[src/rtl/data_mem_arbiter_pkg.sv]
// Shared definitions for the two-port data memory arbiter: FSM encodings,
// default geometry and requester port ids.
package dmem_pkg;

    localparam int ADDR_W_DEF    = 64;
    localparam int DATA_W_DEF    = 64;
    localparam int MEM_BYTES_DEF = 64;

    localparam logic PORT0 = 1'b0;
    localparam logic PORT1 = 1'b1;

    typedef enum logic [1:0] {
        ST_IDLE   = 2'b00,
        ST_ACCESS = 2'b01,
        ST_DONE   = 2'b10
    } state_t;

endpackage

[src/rtl/data_mem_arbiter_rr.sv]
// Combinational two-way round-robin pick: a lone requester always wins,
// a tie goes to the port that did not win the previous tie.
module rr_arbiter2
    import dmem_pkg::*;
(
    input  logic [1:0] i_req,
    input  logic       i_last_grant,
    output logic       o_grant_id,
    output logic       o_any_req
);

    always_comb begin
        o_any_req  = |i_req;
        o_grant_id = PORT0;
        if (&i_req)
            o_grant_id = ~i_last_grant;
        else if (i_req[1])
            o_grant_id = PORT1;
    end

endmodule

[src/rtl/data_mem_arbiter.sv]
// Shares one byte-addressed data memory between the load/store unit (port 0)
// and the debug/loader (port 1) as fixed IDLE/ACCESS/DONE transactions.
module data_mem_arbiter
    import dmem_pkg::*;
#(
    parameter int ADDR_W    = ADDR_W_DEF,
    parameter int DATA_W    = DATA_W_DEF,
    parameter int MEM_BYTES = MEM_BYTES_DEF
) (
    input  logic              i_clk,
    input  logic              i_reset,

    input  logic              i_r0_req,
    input  logic              i_r0_we,
    input  logic [ADDR_W-1:0] i_r0_addr,
    input  logic [DATA_W-1:0] i_r0_wdata,
    output logic              o_r0_gnt,
    output logic              o_r0_done,
    output logic [DATA_W-1:0] o_r0_rdata,
    output logic              o_r0_err,

    input  logic              i_r1_req,
    input  logic              i_r1_we,
    input  logic [ADDR_W-1:0] i_r1_addr,
    input  logic [DATA_W-1:0] i_r1_wdata,
    output logic              o_r1_gnt,
    output logic              o_r1_done,
    output logic [DATA_W-1:0] o_r1_rdata,
    output logic              o_r1_err,

    output logic [ADDR_W-1:0] o_mem_addr,
    output logic [DATA_W-1:0] o_mem_wdata,
    output logic              o_mem_write,
    output logic              o_mem_read,
    input  logic [DATA_W-1:0] i_mem_rdata
);

    // Highest start address whose whole word still fits in memory.
    localparam logic [ADDR_W-1:0] LAST_ADDR = ADDR_W'(MEM_BYTES - DATA_W / 8);

    state_t              r_state;
    state_t              w_next;
    logic                r_last_grant;
    logic                r_sel;
    logic                r_we;
    logic [ADDR_W-1:0]   r_addr;
    logic [DATA_W-1:0]   r_wdata;
    logic [DATA_W-1:0]   r_rdata0;
    logic [DATA_W-1:0]   r_rdata1;

    logic                w_grant_id;
    logic                w_any_req;
    logic                w_in_range;
    logic                w_latch;
    logic                w_capture;
    logic [DATA_W-1:0]   w_cap_data;

    rr_arbiter2 u_arb (
        .i_req        ({i_r1_req, i_r0_req}),
        .i_last_grant (r_last_grant),
        .o_grant_id   (w_grant_id),
        .o_any_req    (w_any_req)
    );

    assign w_in_range = (r_addr <= LAST_ADDR);
    assign w_latch    = (r_state == ST_IDLE) && w_any_req;
    // Loads capture memory data; any out-of-range access clears the port's rdata.
    assign w_capture  = (r_state == ST_ACCESS) && (!r_we || !w_in_range);
    assign w_cap_data = w_in_range ? i_mem_rdata : '0;

    always_ff @(posedge i_clk) begin
        if (i_reset)
            r_state <= ST_IDLE;
        else
            r_state <= w_next;
    end

    always_comb begin
        w_next = r_state;
        case (r_state)
            ST_IDLE:   if (w_any_req) w_next = ST_ACCESS;
            ST_ACCESS: w_next = ST_DONE;
            ST_DONE:   w_next = ST_IDLE;
            default:   w_next = ST_IDLE;
        endcase
    end

    always_ff @(posedge i_clk) begin
        if (i_reset) begin
            r_last_grant <= PORT1;
            r_sel        <= PORT0;
            r_we         <= 1'b0;
            r_addr       <= '0;
            r_wdata      <= '0;
            r_rdata0     <= '0;
            r_rdata1     <= '0;
        end else begin
            if (w_latch) begin
                r_sel   <= w_grant_id;
                r_we    <= (w_grant_id == PORT1) ? i_r1_we    : i_r0_we;
                r_addr  <= (w_grant_id == PORT1) ? i_r1_addr  : i_r0_addr;
                r_wdata <= (w_grant_id == PORT1) ? i_r1_wdata : i_r0_wdata;
                if (i_r0_req && i_r1_req)
                    r_last_grant <= w_grant_id;
            end
            if (w_capture) begin
                if (r_sel == PORT1)
                    r_rdata1 <= w_cap_data;
                else
                    r_rdata0 <= w_cap_data;
            end
        end
    end

    always_comb begin
        o_r0_gnt    = 1'b0;
        o_r1_gnt    = 1'b0;
        o_r0_done   = 1'b0;
        o_r1_done   = 1'b0;
        o_r0_err    = 1'b0;
        o_r1_err    = 1'b0;
        o_mem_addr  = '0;
        o_mem_wdata = '0;
        o_mem_read  = 1'b0;
        o_mem_write = 1'b0;
        case (r_state)
            ST_ACCESS: begin
                o_r0_gnt = (r_sel == PORT0);
                o_r1_gnt = (r_sel == PORT1);
                if (w_in_range) begin
                    o_mem_addr  = r_addr;
                    o_mem_wdata = r_wdata;
                    o_mem_read  = ~r_we;
                    // A store caught by reset in this cycle must not commit.
                    o_mem_write = r_we & ~i_reset;
                end
            end
            ST_DONE: begin
                o_r0_done = (r_sel == PORT0);
                o_r1_done = (r_sel == PORT1);
                o_r0_err  = (r_sel == PORT0) && !w_in_range;
                o_r1_err  = (r_sel == PORT1) && !w_in_range;
            end
            default: ;
        endcase
    end

    assign o_r0_rdata = r_rdata0;
    assign o_r1_rdata = r_rdata1;

endmodule

[config.mk]
export PLATFORM = asap7
export DESIGN_NAME = data_mem_arbiter
export DESIGN_NICKNAME = d
export VERILOG_FILES = /design/src/rtl/data_mem_arbiter_pkg.sv /design/src/rtl/data_mem_arbiter_rr.sv /design/src/rtl/data_mem_arbiter.sv
export SDC_FILE = /design/constraint.sdc
export NUM_CORES = 1
export LEC_CHECK = 0
export BUFFER_PORTS_ARGS = -buffer_cell BUFx2_ASAP7_75t_R
export CORE_ASPECT_RATIO = 2
export CORE_MARGIN = 1.5
export CORE_UTILIZATION = 42
export CORNER = BC
export DETAILED_ROUTE_END_ITERATION = 7
export HOLD_SLACK_MARGIN = 6.0
export PLACE_DENSITY = 0.7
export SYNTH_ARGS = -nofsm -noshare
export SYNTH_HDL_FRONTEND = slang
export SYNTH_HIERARCHICAL = 1
export SYNTH_MINIMUM_KEEP_SIZE = 0
export SYNTH_SLANG_ARGS = --single-unit
[constraint.sdc]
# times in ps, capacitances in fF
create_clock -name i_clk -period 330 [get_ports i_clk]
set_input_delay 49.5 -clock i_clk [delete_from_list [all_inputs] [get_ports i_clk]]
set_output_delay 49.5 -clock i_clk [all_outputs]
set_load 1 [all_outputs]
* Word-level counts from Yosys, hierarchy flattened *
Index checks and enable logic that the tools add are counted.

word-level totals
  ROM bits = 0
  register bits = 261
  word-level logic and storage cells = 53
  bits in writable memories = 0
  memories kept = 0
  bits in latches = 0
  output and inout port bits = 264

cells by class
  equality and inequality tests = 3
  $add $sub $neg = 0
  multiplexer cells = 22
  shift operators = 0
  multiply operators = 0
  div/mod/pow operators = 0
  bitwise gates (word level) = 5
  reductions and logical operators = 14
  magnitude comparators = 1

operators with widths
  cell                   count
  $mux W64               7
  $le A64 B6 Y1 const B  1
  $mux W1                13
  $reduce_and A2 Y1      4
  $logic_and A1 B1 Y1    5
  $not A1 Y1             4
  $pmux W2 S2            1
  $eq A2 B1 Y1 const B   1
  $eq A2 B2 Y1 const B   1
  $logic_not A1 Y1       2
  $logic_not A2 Y1       1
  $mux W2                1
  $ne A2 B2 Y1 const B   1
  $reduce_or A2 Y1       1
  $and A1 B1 Y1          1
  $logic_or A1 B1 Y1     1

* Longest topological paths before layout *
Gate-level depths: netlist of the first run.

  depth after elaboration = 5
  depth in mapped cells = 8
  gate-level depth less buffers = 6

* Cells and area by module *
Netlist of the first run, hierarchy kept.

by module, submodules not included
  module            cells an instance  times used  area an instance (um^2)
  data_mem_arbiter  1626               1           200.096
  rr_arbiter2       3                  1           0.262

* Least setup slack after synthesis of the first run *
OpenSTA, ideal clock, no wires.

  kind = reg2out
  start point = reg r_addr[51]
  end point = out o_mem_addr[0]
  data required time = 280.5 ps
  setup slack = 67.0 ps
  path buffers = 1
  arrival time = 213.5 ps
  stages on the path, launching flop included = 8
  path through = DFFHQNx1 > AND4x1 > AND5x1 > AND5x1 > AND4x2 > NAND2x1 > BUFx6f > NOR2x1

on the way
  longest elaborated chain between the ends = 3

RTL lines
  item                      line                     source
  start: declaration        data_mem_arbiter.sv:46   logic [ADDR_W-1:0] r_addr;
  start signal: assignment  data_mem_arbiter.sv:101  r_addr <= (w_grant_id == PORT1) ? i_r1_addr : i_r0_addr;
  $le A64 B6 Y1             data_mem_arbiter.sv:65   assign w_in_range = (r_addr <= LAST_ADDR);
  $mux W64                  data_mem_arbiter.sv:130  if (w_in_range) begin
  $mux W64                  data_mem_arbiter.sv:126  case (r_state)
  end: declaration          data_mem_arbiter.sv:31   output logic [ADDR_W-1:0] o_mem_addr,

Every way passes these cells.

* Worst setup path after layout of the first run *
  start point = reg r_addr[17]
  end point = out o_mem_wdata[17]

on the way
  longest elaborated chain between the ends = 3

RTL lines
  item              line                     source
  $le A64 B6 Y1     data_mem_arbiter.sv:65
  $mux W64          data_mem_arbiter.sv:130
  $mux W64          data_mem_arbiter.sv:126
  end: declaration  data_mem_arbiter.sv:32   output logic [DATA_W-1:0] o_mem_wdata,

Every way passes these cells.

==> results.cfg, run 1 <==
[outcome]
status = finished, violations left
violations = slew limit, setup timing

[floorplan]
core_um2 = 470
ios = 590
initial_core_util = 0.427
rows = 113
die_w_um = 18.4
die_area_um2 = 625
die_height_um = 33.9

[drt]
via_per_inst = 6.67
drtIter0Drc = 290
detail_route.wl_per_cell_um = 2.50
drt_first_pass_iters = 4
routed_wl_um = 6030
ant_nets = 0
num_vias = 16100
drc = 0

[setup_path]
rrSetupSlack_ps = 43
cp-end-kind = output port
startpoint_type = flop
arrival_ps = 303
critPathKind = flop to output port
crit_fanout = 7
rr_worst_depth = 11
r2r_end = o_r1_rdata[0]$_SDFFE_PP0P_
required_ps = 281
r2r-start = r_addr[17]$_SDFFE_PP0P_
startpoint = r_addr[17]$_SDFFE_PP0P_

[timing]
min_period_over_period = 1.07
maxSlewViolCount = 18
max_slew_margin = -0.0315
skew_ps = 8.50
fin_tns_setup_ps = -1217
tightestPinTransition_ps = 330
rsz0062_at_grt = true
hold_viol = 0
setup_viol = 71
setup_slack_ps = -22.8
maxClockFrequency_mhz = 2830
period_minus_slack_ps = 353

[placement]
dpl.hpwl_um = 4570
placed_cell_area_um2 = 237
place_inst = 2290
place_congestion = 0.587
port_buffers = 531

[clocking]
cts_sinks = 261
cts_tree = built
cts-root-buf = BUFx8
cts_made_buffers = 14
clk_latency_ps = 67
clk_path_buf_depth = 3
h-tree-depth = 1
clk_pin_slew_ps = 18

[power]
p_int_uw = 2010
p_leak_uw = 0.158
sw_frac_of_total = 0.280
clkPwrFrac = 0.322
p_comb_frac = 0.190
power_frac_seq = 0.489
ir_worst_vdd_mv = 8.70
power.density_mw_per_mm2 = 10900
power_switching_uw = 779

[yosys]
synth_top_area_share = 0.380
yosysTopAreaCell = DFFHQNx1
synth_top_flop_cell = DFFHQNx1
synth-seq-cells = 261
yosys-top-cells-area = DFFHQNx1 38%, AOI211x1 11%, OA211x2 7.6%
synth.avg_cell_area_um2 = 0.123
synth_cells = 1629
syn_area_um2 = 200
yosysUniqueCellTypes = 24
synth_common_cells = 264 x INVx1, 261 x DFFHQNx1, 174 x BUFx2, 137 x AND3x1, 134 x NOR2x1
async_flop_share = 0
seq_area_frac_synth = 0.380
yosysWarnings = 33
yosysMostFrequentCell = INVx1

[global_routing]
grt_pass1_wl_um = 8890
grt_overflow = 0
grt_use_total = 0.111
grt_max_degree = 92
first_global_vias = 15300

[hold_path]
hold_path_startpoint = i_mem_rdata[5]
hold_path_depth = 3
holdPathEnd = o_r1_rdata[5]$_SDFFE_PP0P_
min_path_type = primary input to flop

[final_layout]
n_fill_cell = 2369
drive_above_1_share = 0.484
syn2layout_area_growth_pct = 27.5
final_cells = 2408
finalInstanceArea_um2 = 255
n_antenna_cell = 0
nNetsFinal = 2501

[run]
cap_violations = 0
==> stage by stage <==
step / utilization / worst slack [ps] / total power (µW) / hold slack, ps
6_report: 0.544 / -22.8 / 2790 / 8.75
5_1_grt: 0.544 / -33.3 / 2850 / 6.01
4_1_cts: 0.540 / -20.0 / 2790 / 6.03
3_5_place_dp: 0.505 / 30.0 / 1880 / 39.9
3_3_place_gp: 0.505 / 32.6 / 1880 / 39.4
2_1_floorplan: - / 67.0 / 1750 / 38.3
==> kinds of logic after synthesis <==
family                 count (synthesis)  share of synthesized area
flip-flops                           261                      0.380
AND/OR/NAND/NOR                      515                      0.229
AO/OA/AOI/OAI                        393                      0.256
other                                  1                   0.000218
buffers and inverters                459                      0.135
==> metal layers <==
layer | track usage | vias up | wire length (µm)
M7 | 0 | - | 0
M2 | 0.233 | 8358 | 2130
M5 | 0.0345 | 0 | 306
M6 | 0 | 0 | 0
M1 | - | 6339 | -
M3 | 0.218 | 1133 | 2770
M4 | 0.0553 | 236 | 815
==> critical path, stage by stage, from the launching register on <==
cell      delay, ps
DFFHQNx1         46
AND4x1           24
AND5x1           30
AND4x1           25
AND4x2           31
NAND2x2          11
BUFx6f           18
BUFx12f          22
NOR2x2            7
BUFx3            13
==> final cells by class <==
class	instances	area (µm²)	share of cell area
multi-input combinational	908	99.7	0.390
sequential	261	76.1	0.298
timing repair buffer	666	53.0	0.208
inverter	266	11.7	0.0457
tap	226	6.59	0.0258
clock buffer	20	5.31	0.0208
tie	58	2.54	0.00993
clock inverter	3	0.583	0.00228
==> cells in the final DEF, fill, tap and decap left out, types with 4 or more instances in the layout <==
cell type  instances
DFFHQNx1         261
INVx1            263
NOR2x2            42
OA21x2            66
BUFx8              4
BUFx12f            9
AOI211x1         129
BUFx3            105
AND5x1             8
AND4x1            24
NOR2x1            92
BUFx6f            14
AND2x2            69
BUFx2            534
AO21x2            50
TIELOx1           58
OA211x2          130
BUFx16f           12
AO21x1            15
AND3x1           136
NAND2x1          132
==> sequential cells by signal (all words and copies together), names as in the netlist <==
name          flops
o_r1_rdata       64
o_r0_rdata       64
r_addr           64
r_last_grant      1
r_sel             1
r_we              1
r_state           2
r_wdata          64
==> how the worst max path moves through the flow <==
stage,slack (ps),end,cells past startpoint
3_5_place_dp,30,o_mem_wdata[35],8
2_1_floorplan,67,o_mem_addr[0],7
6_report,-23,o_mem_wdata[17],9
3_3_place_gp,33,o_mem_wdata[29],8
4_1_cts,-20,o_mem_wdata[9],9
5_1_grt,-33,o_mem_wdata[12],9
==> timing repair <==
item                                    in CTS  in global routing
hold buffers                                52                  3
hold endpoints to repair                    76                  3
gates resized for setup                    108                 26
cloned                                       8                  1
endpoints found under the setup margin      71                 71
pin swaps                                    7                  7
setup buffers                               26                  6
==> power groups by stage <==
| stage | sequential, µW | clock, µW | combinational [µW] |
|---|---|---|---|
| 2_1_floorplan | 1380 | 0 | 368 |
| 3_3_place_gp | 1400 | 0 | 481 |
| 3_5_place_dp | 1400 | 0 | 484 |
| 4_1_cts | 1360 | 910 | 519 |
| 5_1_grt | 1360 | 940 | 551 |
| 6_report | 1360 | 896 | 528 |
No activity file was read; power rests on OpenSTA's default activity.
==> run 2, diff against run 1 <==
Settings changed: ABC_AREA set to 1, PLACE_DENSITY 0.7 to 0.69.
==> run 2 against run 1 <==
The flow finishes with violations (setup timing). Combinational power is 29% higher. Register-to-register slack gained 3 ps. Fmax increased by 6.1%. Cell area is 8.1% higher. Critical path type unchanged. Largest power group unchanged.
==> results.cfg, run 2 <==
[outcome]
status = finished, violations left
violations = setup timing

[final_layout]
nNetsFinal = 2669
n_antenna_cell = 0
final_cells = 2597
syn2layout_area_growth_pct = 18.2
final_common_cell = BUFx2
final_cell_mix = 524 x BUFx2, 304 x NAND2x1, 255 x DFFHQNx1
drive_above_1_share = 0.427
n_fill_cell = 2873
finalInstanceArea_um2 = 276

[placement]
port_buffers = 531
dpl.hpwl_um = 4850
placed_cell_area_um2 = 264
place_congestion = 0.620
place_inst = 2522

[global_routing]
grt_use_m2 = 0.208
use_m3 = 0.198
grtUsagem4 = 0.0645
first_global_vias = 16300
grt_overflow = 0
grt_max_degree = 131
grt_use_total = 0.101
top_usage_layer = M2
grt_pass1_wl_um = 9290

[drt]
ant_nets = 0
drtIter0Drc = 356
m3WireLength_um = 2870
routed_wl_um = 6250
drt_first_pass_iters = 4
drc = 0
detail_route.wl_per_cell_um = 2.41
via_per_inst = 6.60
wl_m2_um = 2160
dr_wl_m4_um = 961
num_vias = 17100

[timing]
setup_slack_ps = -2.53
rsz0062_at_grt = true
skew_ps = 9.66
maxClockFrequency_mhz = 3010
period_minus_slack_ps = 333
hold_viol = 0
max_slew_margin = 0.182
maxSlewViolCount = 0
min_period_over_period = 1.01
tightestPinTransition_ps = 262
setup_viol = 8

[clocking]
cts_sinks = 261
h-tree-depth = 1
clk_path_buf_depth = 3
cts-root-buf = BUFx8
cts_tree = built
clk_pin_slew_ps = 21
clk_latency_ps = 68
cts_made_buffers = 14

[setup_path]
rrSetupSlack_ps = 46
arrival_ps = 283
cp-end-kind = output port
startpoint_type = flop
critPathKind = flop to output port
required_ps = 281
crit_fanout = 25

[floorplan]
die_height_um = 36.4
rows = 123
die_w_um = 19.7
initial_core_util = 0.423
die_area_um2 = 715
core_um2 = 552
ios = 590

[yosys]
synth-seq-cells = 261
yosysWarnings = 33
synth_top_flop_cell = DFFHQNx1
yosysTopAreaCell = DFFHQNx1
syn_area_um2 = 234
async_flop_share = 0
yosys-top-cells-area = DFFHQNx1 33%, NAND2x1 11%, AOI21x1 6.5%
seq_area_frac_synth = 0.326
synth.avg_cell_area_um2 = 0.126
synth_top_area_share = 0.326
synth_common_cells = 304 x NAND2x1, 261 x DFFHQNx1, 208 x INVx1, 146 x AND2x2, 146 x BUFx2
synth_cells = 1858
yosysMostFrequentCell = NAND2x1
yosysUniqueCellTypes = 31

[power]
p_leak_uw = 0.173
power_frac_seq = 0.467
p_comb_frac = 0.232
p_int_uw = 2070
clkPwrFrac = 0.301
ir_worst_vdd_mv = 8.98
power.density_mw_per_mm2 = 10600
power_switching_uw = 860
sw_frac_of_total = 0.293

[hold_path]
min_path_type = primary input to flop

[run]
cap_violations = 0
==> run 2: cell types whose count changed after synthesis, sizes merged, moves of 28 or more <==
cell | before | now
NOR3 | 0 | 67
AND2 | 69 | 146
INV | 266 | 211
AO21 | 65 | 129
AND3 | 137 | 7
AOI21 | 1 | 131
NAND2 | 133 | 314
NOR2 | 134 | 106
OAI21 | 2 | 129
AOI211 | 129 | 0
OA21 | 66 | 11
==> run 2: metal layers <==
metal | part of all wire | up-vias
M1 | - | 6784
M7 | 0 | -
M3 | 0.46 | 1181
M2 | 0.35 | 8959
M6 | 0 | 0
M5 | 0.041 | 2
M4 | 0.15 | 223
==> run 2: per-stage QoR <==
stage	total power [µW]	utilization	worst slack (ps)	hold slack, ps	TNS [ps]
final	2930	0.500	-2.53	11.7	-6.98
after global routing	3000	0.500	-13.0	7.57	-582
after CTS	2920	0.497	-3.22	6.81	-59.4
after detailed placement	2040	0.478	59.4	43.5	0
after global placement	2040	0.478	62.7	43.1	0
after floorplan	1940	-	98.0	44.5	0
==> run 2: repair_timing <==
| item | CTS | global route |
|---|---|---|
| setup buffers | 31 | 17 |
| endpoints found under the hold margin | 1 | 0 |
| gates cloned | 1 | 0 |
| endpoints found under the setup margin | 53 | 73 |
| resized for setup | 31 | 8 |
| hold buffers | 2 | 0 |
| pin swaps | 11 | 1 |
==> run 2: path summary, 6_finish.rpt <==
kind / end / start / depth (start not counted)
max: o_mem_wdata[53] / r_addr[56]$_SDFFE_PP0P_ / 9
min: r_addr[13]$_SDFFE_PP0P_ / i_r0_addr[13] / 3
max reg2reg: o_r1_rdata[53]$_SDFFE_PP0P_ / r_addr[45]$_SDFFE_PP0P_ / 11
min reg2reg: o_r0_rdata[30]$_SDFFE_PP0P_ / o_r0_rdata[30]$_SDFFE_PP0P_ / 3
==> run 2: cell type report <==
cell class	instances	area, µm²	area share
Tie cell	58	2.54	0.00919
Inverter	211	9.37	0.0340
Clock buffer	20	5.19	0.0188
Tap cell	246	7.17	0.0260
Timing Repair Buffer	619	49.2	0.178
Clock inverter	4	0.408	0.00148
Multi-Input combinational cell	1178	126	0.456
Sequential cell	261	76.2	0.276
==> run 2: power groups by stage <==
stage	logic, µW	registers (µW)	clock network [µW]
5_1_grt	707	1370	926
3_5_place_dp	626	1410	0
4_1_cts	658	1370	896
2_1_floorplan	540	1400	0
3_3_place_gp	623	1410	0
6_report	680	1370	881
==> run 2: logic make-up after synthesis <==
group,count (synthesis),share of synthesized area
AO/OA/AOI/OAI,525,0.245
buffers and inverters,418,0.139
AND/OR/NAND/NOR,653,0.289
other,1,0.000187
flip-flops,261,0.326
==> run 2: critical path, cell delays in order (launching register included) <==
cell and delay (ps):
DFFHQNx1 49, NAND2x2 11, NOR2x2 12, NAND2x2 8, NOR2x2 10, NAND3x2 12, OR4x2 44, BUFx6f 26
NOR2x1 13, BUFx2 16
==> run 3, diff against run 2 <==
Settings changed: SYNTH_HIERARCHICAL 1 to unset, SYNTH_MINIMUM_KEEP_SIZE 0 to unset.
==> run 3 against run 2 <==
The flow now finishes without violations. Final cell count decreased by 1.2%. Hold slack got worse by 0.99 ps. Clock power decreased by 3.3%. Global-route usage increased by 1.1 points. Clock skew decreased by 1.3 ps. Non-clock buffer count decreased by 10. Sequential cell count unchanged. Die area decreased by 4.9%. Combinational power decreased by 16%.
==> results.cfg, run 3 <==
[outcome]
status = finished clean

[setup_path]
worst_path_max_delay_cell = DFFHQNx1
startpoint_type = flop
cp_common_cell = NOR2x1
cpPeakStageDelay_ps = 46
required_ps = 281
path_cells = NAND2x2, NOR2x1, NAND2x1, NOR2x1, NAND3x1, OR4x2, BUFx6f, NOR2x1, BUFx2
critPathKind = flop to output port
arrival_ps = 276
cp-end-kind = output port
crit_fanout = 20

[power]
p_int_uw = 1960
power_switching_uw = 808
sw_frac_of_total = 0.292
power_frac_seq = 0.486
p_comb_frac = 0.206
p_leak_uw = 0.161
ir_worst_vdd_mv = 8.54
power.density_mw_per_mm2 = 10500
clkPwrFrac = 0.308

[placement]
place_congestion = 0.608
port_buffers = 531
dpl.hpwl_um = 5170
placed_cell_area_um2 = 254

[timing]
hold_viol = 0
tightestPinTransition_ps = 293
maxSlewViolCount = 0
setup_viol = 0
maxClockFrequency_mhz = 3070
rsz0062_at_grt = true
min_period_over_period = 0.988
skew_ps = 8.38
max_slew_margin = 0.0858
period_minus_slack_ps = 326

[yosys]
yosys-top-cells-area = DFFHQNx1 34%, NAND2x1 7.7%, AO32x1 6.9%
seq_area_frac_synth = 0.345
synth_cells = 1848
yosysTopAreaCell = DFFHQNx1
synth_top_area_share = 0.345
synth_top_flop_cell = DFFHQNx1
synth_common_cells = 333 x INVx1, 261 x DFFHQNx1, 193 x NAND2x1, 147 x BUFx2
synth-seq-cells = 261
yosysWarnings = 1
async_flop_share = 0
syn_area_um2 = 221
yosysMostFrequentCell = INVx1
yosysUniqueCellTypes = 27
synth.avg_cell_area_um2 = 0.119

[drt]
drtIter0Drc = 347
num_vias = 17300
m3WireLength_um = 3000
ant_nets = 0
drc = 0
drt_first_pass_iters = 4
wl_m2_um = 2260
via_per_inst = 6.76
detail_route.wl_per_cell_um = 2.58
routed_wl_um = 6620
dr_wl_m4_um = 1130

[clocking]
clk_path_buf_depth = 3
clk_latency_ps = 66
clk_pin_slew_ps = 17
cts_tree = built
cts-root-buf = BUFx8
h-tree-depth = 1
cts_sinks = 261
cts_made_buffers = 14

[final_layout]
final_common_cell = BUFx2
finalInstanceArea_um2 = 264
final_cell_mix = 516 x BUFx2, 329 x INVx1, 261 x DFFHQNx1
n_antenna_cell = 0
nNetsFinal = 2648
syn2layout_area_growth_pct = 19.8
drive_above_1_share = 0.351
layout.core_utilization = 0.510

[floorplan]
initial_core_util = 0.425
rows = 119
ios = 590
die_w_um = 19.2
die_area_um2 = 680
die_height_um = 35.4
core_um2 = 519

[global_routing]
grt_overflow = 0
grt_pass1_wl_um = 9700
grt_max_degree = 130
first_global_vias = 16300
grt_use_total = 0.112

[run]
cap_violations = 0

[hold_path]
min_path_type = primary input to flop
## run 3: cell families (layout without fill, tap and decap cells)
kind of cell,count (synthesis),in the layout,share of synthesized area
simple gates,525,525,0.240
flops,261,261,0.345
compound gates,520,520,0.258
other cells,1,58,0.000198
buf+inv,541,963,0.157
## run 3: cell type report
type | count | area (µm²)
fill | 2698 | 254
clock inverter | 2 | 0.190
clock buffer | 19 | 4.96
multi-input combinational | 1045 | 111
sequential | 261 | 76.1
timing repair buffer | 609 | 47.6
tap | 238 | 6.94
tie | 58 | 2.54
inverter | 333 | 14.6
## run 3: worst max-delay path, delay by kind of cell (launching register included)
family	cells	cell delay (ps)
buf+inv	2	40
simple gates	7	111
flops	1	46
## run 3: repair_timing
item | 4_1_cts | 5_1_grt
setup endpoints to repair | 73 | 71
hold endpoints to repair | 1 | 3
cloned | 1 | 2
pin swaps | 4 | 6
setup buffers | 6 | 21
gates resized for setup | 20 | 35
hold buffers | 1 | 3
## run 3: stage by stage
step	total power (µW)	setup TNS (ps)	cells	worst slack (ps)	hold WS, ps
5_1_grt	2840	-175	2565	-7.26	5.98
3_3_place_gp	1920	0	2511	55.2	43.2
3_5_place_dp	1930	0	2511	51.9	43.6
2_1_floorplan	1820	0	1905	100	43.3
4_1_cts	2760	-29.9	2540	-4.62	6.76
6_report	2770	0	2565	4.01	10.7
## run 3: final timing paths
kind	startpoint	end	slack, ps	depth (start not counted)
hold reg to reg	o_r1_rdata[58]$_SDFFE_PP0P_	o_r1_rdata[58]$_SDFFE_PP0P_	43	3
setup / recovery	r_addr[41]$_SDFFE_PP0P_	o_mem_wdata[19]	4	9
hold / removal	i_r0_addr[38]	r_addr[38]$_SDFFE_PP0P_	11	3
setup reg to reg	r_addr[26]$_SDFFE_PP0P_	o_r1_rdata[25]$_SDFFE_PP0P_	57	11
## run 3: power by group through the flow
stage / Clock, µW / Sequential, µW / Combinational [µW]
4_1_cts: 863 / 1350 / 547
3_5_place_dp: 0 / 1390 / 542
3_3_place_gp: 0 / 1390 / 538
6_report: 852 / 1350 / 571
2_1_floorplan: 0 / 1380 / 445
5_1_grt: 892 / 1350 / 595
## run 3: per-layer routing
metal	share of wire	vias to the layer above	global-route usage
M5	0.034	2	0.0266
M1	-	6754	-
M4	0.17	198	0.0819
M6	0	0	0
M7	0	-	0
M2	0.34	9085	0.230
M3	0.45	1296	0.214
